[src/rtl/mult_fu.sv]
// Pipelined integer multiply unit: one partial-product slice per stage, results held for the CDB.
// Mispredict squash clears stages whose ROB tag falls in the circular (branch, tail] window.
module mult_fu #(
  parameter int XLEN      = 32,
  parameter int STAGES    = 4,
  parameter int ROB_TAG_W = 5,
  parameter int RS_TAG_W  = 3
) (
  input  logic                 clock,
  input  logic                 reset_n,
  input  logic                 issue_valid,
  output logic                 issue_ready,
  input  logic [XLEN-1:0]      rs1_value,
  input  logic [XLEN-1:0]      rs2_value,
  input  logic [1:0]           mult_func,
  input  logic [ROB_TAG_W-1:0] rob_tag,
  input  logic [RS_TAG_W-1:0]  rs_id,
  output logic                 fu_done_valid,
  output logic [RS_TAG_W-1:0]  fu_done_id,
  input  logic                 mispredict,
  input  logic [ROB_TAG_W-1:0] branch_rob_tag,
  input  logic [ROB_TAG_W-1:0] rob_tail,
  output logic                 done_valid,
  output logic [XLEN-1:0]      done_value,
  output logic [ROB_TAG_W-1:0] done_rob_tag,
  input  logic                 cdb_grant
);

  localparam int DW = 2 * XLEN;
  localparam int C  = DW / STAGES;

  logic [STAGES-1:0]    valid_q, valid_d;
  logic [ROB_TAG_W-1:0] tag_q  [STAGES];
  logic [ROB_TAG_W-1:0] tag_d  [STAGES];
  logic [1:0]           func_q [STAGES];
  logic [1:0]           func_d [STAGES];
  logic [DW-1:0]        a_q    [STAGES];
  logic [DW-1:0]        a_d    [STAGES];
  logic [DW-1:0]        b_q    [STAGES];
  logic [DW-1:0]        b_d    [STAGES];
  logic [DW-1:0]        acc_q  [STAGES];
  logic [DW-1:0]        acc_d  [STAGES];

  logic [STAGES-1:0] free;
  logic              accept;
  logic [DW-1:0]     a_ext, b_ext;

  function automatic logic in_window(input logic [ROB_TAG_W-1:0] x,
                                     input logic [ROB_TAG_W-1:0] b,
                                     input logic [ROB_TAG_W-1:0] t);
    if (b <= t) return (x > b) && (x <= t);
    else        return (x > b) || (x <= t);
  endfunction

  assign a_ext = (mult_func == 2'd3) ? {{XLEN{1'b0}}, rs1_value}
                                     : {{XLEN{rs1_value[XLEN-1]}}, rs1_value};
  assign b_ext = mult_func[1] ? {{XLEN{1'b0}}, rs2_value}
                              : {{XLEN{rs2_value[XLEN-1]}}, rs2_value};

  // A stage frees when it is empty or everything downstream of it drains this edge.
  always_comb begin
    logic f;
    free = '0;
    f = !valid_q[STAGES-1] || cdb_grant;
    free[STAGES-1] = f;
    for (int k = STAGES - 2; k >= 0; k--) begin
      f = !valid_q[k] || f;
      free[k] = f;
    end
  end

  assign issue_ready   = free[0];
  assign accept        = issue_valid && issue_ready;
  assign fu_done_valid = accept;
  assign fu_done_id    = accept ? rs_id : '0;

  always_comb begin
    valid_d = valid_q;
    tag_d   = tag_q;
    func_d  = func_q;
    a_d     = a_q;
    b_d     = b_q;
    acc_d   = acc_q;
    for (int k = STAGES - 1; k >= 1; k--) begin
      if (free[k]) begin
        valid_d[k] = valid_q[k-1];
        tag_d[k]   = tag_q[k-1];
        func_d[k]  = func_q[k-1];
        a_d[k]     = a_q[k-1];
        b_d[k]     = b_q[k-1];
        acc_d[k]   = acc_q[k-1] + ((a_q[k-1] * DW'(b_q[k-1][k*C +: C])) << (k * C));
      end
    end
    if (free[0]) begin
      valid_d[0] = accept;
      tag_d[0]   = rob_tag;
      func_d[0]  = mult_func;
      a_d[0]     = a_ext;
      b_d[0]     = b_ext;
      acc_d[0]   = a_ext * DW'(b_ext[C-1:0]);
    end
    // Squash wins over advance; a squashed issue still lands in stage 0, just invalid.
    for (int k = 0; k < STAGES; k++) begin
      if (mispredict && in_window(tag_d[k], branch_rob_tag, rob_tail)) valid_d[k] = 1'b0;
    end
  end

  always_ff @(posedge clock or negedge reset_n) begin
    if (!reset_n) begin
      valid_q <= '0;
      for (int k = 0; k < STAGES; k++) begin
        tag_q[k]  <= '0;
        func_q[k] <= '0;
        a_q[k]    <= '0;
        b_q[k]    <= '0;
        acc_q[k]  <= '0;
      end
    end else begin
      valid_q <= valid_d;
      tag_q   <= tag_d;
      func_q  <= func_d;
      a_q     <= a_d;
      b_q     <= b_d;
      acc_q   <= acc_d;
    end
  end

  assign done_valid   = valid_q[STAGES-1] &&
                        !(mispredict && in_window(tag_q[STAGES-1], branch_rob_tag, rob_tail));
  assign done_rob_tag = tag_q[STAGES-1];
  assign done_value   = (func_q[STAGES-1] == 2'd0) ? acc_q[STAGES-1][XLEN-1:0]
                                                   : acc_q[STAGES-1][DW-1:XLEN];

endmodule

[config.mk]
export PLATFORM = ihp-sg13g2
export DESIGN_NAME = mult_fu
export DESIGN_NICKNAME = d
export VERILOG_FILES = /design/src/rtl/mult_fu.sv
export SDC_FILE = /design/constraint.sdc
export NUM_CORES = 2
export LEC_CHECK = 0
export ABC_AREA = 1
export BUFFER_PORTS_ARGS = -buffer_cell sg13g2_buf_2
export CORE_UTILIZATION = 30
export CTS_CLUSTER_SIZE = 5
export DETAILED_ROUTE_END_ITERATION = 16
export PLACE_DENSITY = 0.43
export SLEW_MARGIN = 20
export SYNTH_ARGS = -nofsm -noshare
export SYNTH_HDL_FRONTEND = slang
export SYNTH_SLANG_ARGS = --single-unit
[constraint.sdc]
create_clock -name clock -period 6.1 [get_ports clock]
set_input_delay 0.915 -clock clock [delete_from_list [all_inputs] [get_ports clock]]
set_output_delay 0.915 -clock clock [all_outputs]
set_load 0.01 [all_outputs]
-- Word-level counts from Yosys, hierarchy flattened
Index checks and enable logic that the tools add are counted.
- add/sub/neg operators: 3
- multiply operators: 4
- div/mod/pow operators: 0
- $lt $le $gt $ge: 11
- eq/ne operators: 1
- shift-type cells: 0
- mux-type cells: 21
- bitwise operators: 0
- reduce and logical (&&, ||, !) cells: 31
- operator list (cell ; number):
    $add 64x64->64 ; 3
    $mux 64 ; 2
    $mul 64x16->16 ; 1
    $mul 64x16->32 ; 1
    $mul 64x16->48 ; 1
    $mul 64x16->64 ; 1
    $mux 32 ; 1
    $le 5x5->1 ; 6
    $gt 5x5->1 ; 5
    $mux 5 ; 4
    $mux 1 ; 13
    $logic_and 1x1->1 ; 12
    $logic_or 1x1->1 ; 9
    $reduce_bool 2->1 ; 4
    $logic_not 1->1 ; 5
    $mux 3 ; 1
    $eq 2x2->1 const B ; 1
    $logic_not 2->1 ; 1
- bits in registers: 672
- latch bits: 0
- RAM bits: 0
- memory bits (read-only): 0
- bits of input ports: 89
- memories: 0

-- Logic depth before layout (Yosys ltp)
- word-level depth: 11
- gate-level depth with buffers: 71
- gate-level depth less buffers: 68

-- Worst setup path after synthesis
OpenSTA, ideal clock, no wires.
- kind: input-to-reg
- from: input rs1_value[6]
- to: register acc_q[238] (netlist bit)
- setup time: 0.127 ns
- data arrival time: 4.897 ns
- data required time: 5.973 ns
- slack: 1.075 ns
- stages: 50
- buffers on the path: 2
- cells stage by stage: buf_4 > buf_2 > nand2_1 > xor2_1 > xnor2_1 > xor2_1 > xnor2_1 > xor2_1 > xnor2_1 > xor2_1 > xor2_1 > xor2_1 > xor2_1 > a21o_1 > nand2b_1 > nor2b_1 > nand3_1 > nand2_1 > [... 14 more ...] > nand4_1 > nand2_1 > nand2_1 > nand2_2 > nand2_1 > nand2_2 > nand2_1 > nand2_2 > nand2_1 > nand2_1 > nand2_1 > nand2_2 > nand2_1 > nand2_2 > nand3_1 > nand2_1 > xnor2_1 > a21oi_1
- word-level cells in the longest chain between the ends: 2
- ends and longest elaborated chain (item ; line ; source):
    start, declared ; 13 ; input logic [XLEN-1:0] rs1_value,
    $mux 64 ; 55 ; assign a_ext = (mult_func == 2'd3) ? {{XLEN{1'b0}}, rs1_value}
    $mul 64x16->64 ; 100 ; acc_d[0] = a_ext * DW'(b_ext[C-1:0]);
    end signal, assigned by index ; 116 ; acc_q[k] <= '0;
    end signal, assigned ; 124 ; acc_q <= acc_d;
    end, declared ; 41 ; logic [DW-1:0] acc_q [STAGES];
Every way passes these cells.
A chain may end at the register's enable or synchronous reset.

-- Worst setup path after layout
- from: register a_q[195] (netlist bit)
- to: register acc_q[191] (netlist bit)
- word-level cells in the longest chain between the ends: 2
- ends and longest elaborated chain (item ; line ; source):
    start, declared ; 37 ; logic [DW-1:0] a_q [STAGES];
    start signal, assigned by index ; 114 ; a_q[k] <= '0;
    start signal, assigned ; 122 ; a_q <= a_d;
    $mul 64x16->48 ; 91 ; acc_d[k] = acc_q[k-1] + ((a_q[k-1] * DW'(b_q[k-1][k*C +: C])) << (k * C));
    $add 64x64->64 ; 91 ;
Every way passes these cells.

==> results.cfg <==
[global_route]
grt_pass1_vias = 66952
grt-ovfl-total = 0
antenna_found_initial = 4
grt_pass1_wl_um = 454900
grtUsageTotal_pct = 8.258
grt_max_degree = 17

[outcome]
failed_checks = max-fanout violations
outcome = complete, but fails checks

[sta]
grt_setup_unrepaired = yes
worst_slew_pin_slew_ns = 0.5604
max_slew_margin_pct = 77.65
fin_crit_ns = 5.580
fmax_ghz = 0.1792
fin_skew_ns = 0.06635
final_max_slew_viol_count = 0
finalSetupViolCount = 0
hold_violations = 0
timing.final.crit_share_pct = 91.47
drv_fanout = 2

[run]
drv_cap = 0

[yosys]
synthFlopType = dfrbpq_1
syn-cell-area_um2 = 124500
synth_area_per_cell_um2 = 10.99
synth_nets = 11419
synthCells = 11330
yosysUniqueCellTypes = 32
seq_area_frac_synth_pct = 14.68
synth-seq-cells = 373
yosys_warnings = 1

[finish]
finalNonFillerCells = 11518
nets = 11602
multi_input_area_um2 = 94190
layout-drive-gt1-share_pct = 4.272
regArea_um2 = 18280
stdcell_area_um2 = 128600
area_growth_pct = 3.276
nFillCells = 28780

[floorplanning]
die_w_um = 679.2
fp.dieH_um = 679.2
rows = 170
tap_cells = 0
die-area_um2 = 461400
coreArea_um2 = 413600
io_pins = 132
start_util_pct = 30.10

[routing]
ant_nets = 0
wl_metal3_um = 138500
wl_metal4_um = 5332
firstDrtPassIters = 5
drt_iter0_drc = 2796
drc = 0
wl_metal2_um = 157300
wl_um = 301200
vias = 66299
via_per_inst = 5.756
wl_per_cell_um = 26.15

[place]
dp_hpwl_um = 264200
dpl-instance-area_um2 = 124100
placed_cells = 11408
io_buffers = 131
routabilityCongestion = 0.4661

[clocking]
cts_max_path_buffers = 3
clk_latency_ns = 0.39
cts_tree = built
path_clk_slew_ns = 0.02
cts_made_buffers = 92
clock_sinks = 373
cts-root-buf = buf_16
htree_levels = 4
hold_buffers = 0

[hold_path]
hp-class = flip-flop to flip-flop
worstHoldStart = acc_q[45]$_DFFE_PN0P_

[critical_path]
cpMaxStageDelayCell = dfrbpq_1
rr_startpoint = a_q[195]$_DFFE_PN0P_
crit_path_start = a_q[195]$_DFFE_PN0P_
critPathRequiredTime_ns = 6.34
worst-path-buf-inv = 2
crit_type = flip-flop to flip-flop
cp_max_fo = 8
critPathArrivalTime_ns = 5.82
startpoint_type = flip-flop
cpLargestDelayFamily = simple AND/OR/NAND/NOR gates
path_common_cell = nand2_2
worst_setup_path_end_kind = flip-flop
max_stage_delay_ns = 0.36
## layout by cell type, fill, tap and decap left out, types with 9 or more instances in the layout
cell type	n
dfrbpq_1	367
o21ai_1	515
a22oi_1	128
xor2_1	1251
nor2_1	1074
or2_1	56
nor3_1	9
nand2b_1	303
nand3_1	254
buf_1	507
inv_2	11
nand3b_1	31
nor2b_1	288
nand2_1	2177
buf_16	97
xnor2_1	1325
a21oi_1	954
inv_1	1141
nand2_2	177
buf_2	166
a21o_1	266
and2_1	284
mux2_1	88
## logic make-up (layout without fill, tap and decap cells)
kind of cell              count (synthesis)  in the layout  synth area share (%)
DFF                                     373            373                 14.68
and+or+nand+nor                        4670           4670                 29.67
buffers and inverters                  1749           1936                 9.685
AOI/OAI and AO/OA                      1874           1874                 14.66
other                                     0              1                     0
xor gates and xnor gates               2576           2576                 30.03
muxes                                    88             88                 1.282
## per-layer routing
| layer | vias to the layer above | part of all wire [%] | track usage, % |
|---|---|---|---|
| Metal2 | 29811 | 52 | 19.27 |
| Metal5 | - | 0.0056 | 0 |
| Metal4 | 4 | 1.8 | 0.06092 |
| Metal3 | 816 | 46 | 14.09 |
| Metal1 | 35668 | - | - |
## tightest hold or removal path: cells and delay by family, from the launching register on
kind / cells / cell delay [ns]
DFF: 1 / 0.17
and+or+nand+nor: 1 / 0.04
AOI/OAI and AO/OA: 1 / 0.04
## Yosys cell counts (all sizes together), types with 56 or more instances
| library cell | number | area share (%) |
|---|---|---|
| a21o | 266 | 2.7 |
| a21oi | 962 | 7.0 |
| a22oi | 128 | 1.1 |
| and2 | 284 | 2.1 |
| buf | 596 | 4.6 |
| dfrbpq | 373 | 15 |
| inv | 1153 | 5.1 |
| mux2 | 88 | 1.3 |
| nand2 | 2354 | 14 |
| nand2b | 307 | 2.3 |
| nand3 | 254 | 1.9 |
| nor2 | 1082 | 6.3 |
| nor2b | 289 | 2.1 |
| o21ai | 515 | 3.8 |
| or2 | 56 | 0.41 |
| xnor2 | 1325 | 15 |
| xor2 | 1251 | 15 |
## registers in the layout, indices dropped and copies added (netlist names)
register      cells
a_q              81
acc_q           241
b_q              19
done_rob_tag      5
func_q            8
tag_q            15
valid_q           4
## timing repair
action,4_1_cts,5_1_grt
resized for setup,0,17
setup buffers,0,11
setup endpoints to repair,0,9
## metrics by stage
| stage | hold WS [ns] | util, % | setup TNS, ns | setup slack [ns] |
|---|---|---|---|---|
| final | 0.2867 | 31.09 | 0 | 0.5203 |
| after global routing | 0.1352 | 31.09 | -0.03984 | -0.03984 |
| after CTS | 0.2743 | 31.06 | 0 | 0.2150 |
| after detailed placement | 0.2825 | 29.99 | 0 | 0.2141 |
| after global placement | 0.2786 | 29.99 | 0 | 0.1513 |
| after floorplan | 0.2670 | - | 0 | 1.075 |
## worst paths after layout
kind | to | slack (ns) | cells past startpoint
max | acc_q[191]$_DFFE_PN0P_ | 0.52 | 48
min | acc_q[45]$_DFFE_PN0P_ | 0.29 | 2
max reg2reg | acc_q[191]$_DFFE_PN0P_ | 0.52 | 48
min reg2reg | acc_q[45]$_DFFE_PN0P_ | 0.29 | 2
max in group asynchronous | tag_q[13]$_DFF_PN0_ | 3.90 | 6
min in group asynchronous | acc_q[1]$_DFFE_PN0P_ | 0.79 | 1
## cell type report
class                           instances  area share, %
Timing Repair Buffer                  685          4.196
Antenna cell                            1       0.004233
Clock inverter                          1       0.005644
Clock buffer                           97          3.422
Inverter                             1153          4.903
Sequential cell                       373          14.22
Multi-Input combinational cell       9208          73.25
Power is left out: the tool's default activity adds up to more than one toggle a clock period on the data nets, which glitch-free logic cannot reach.
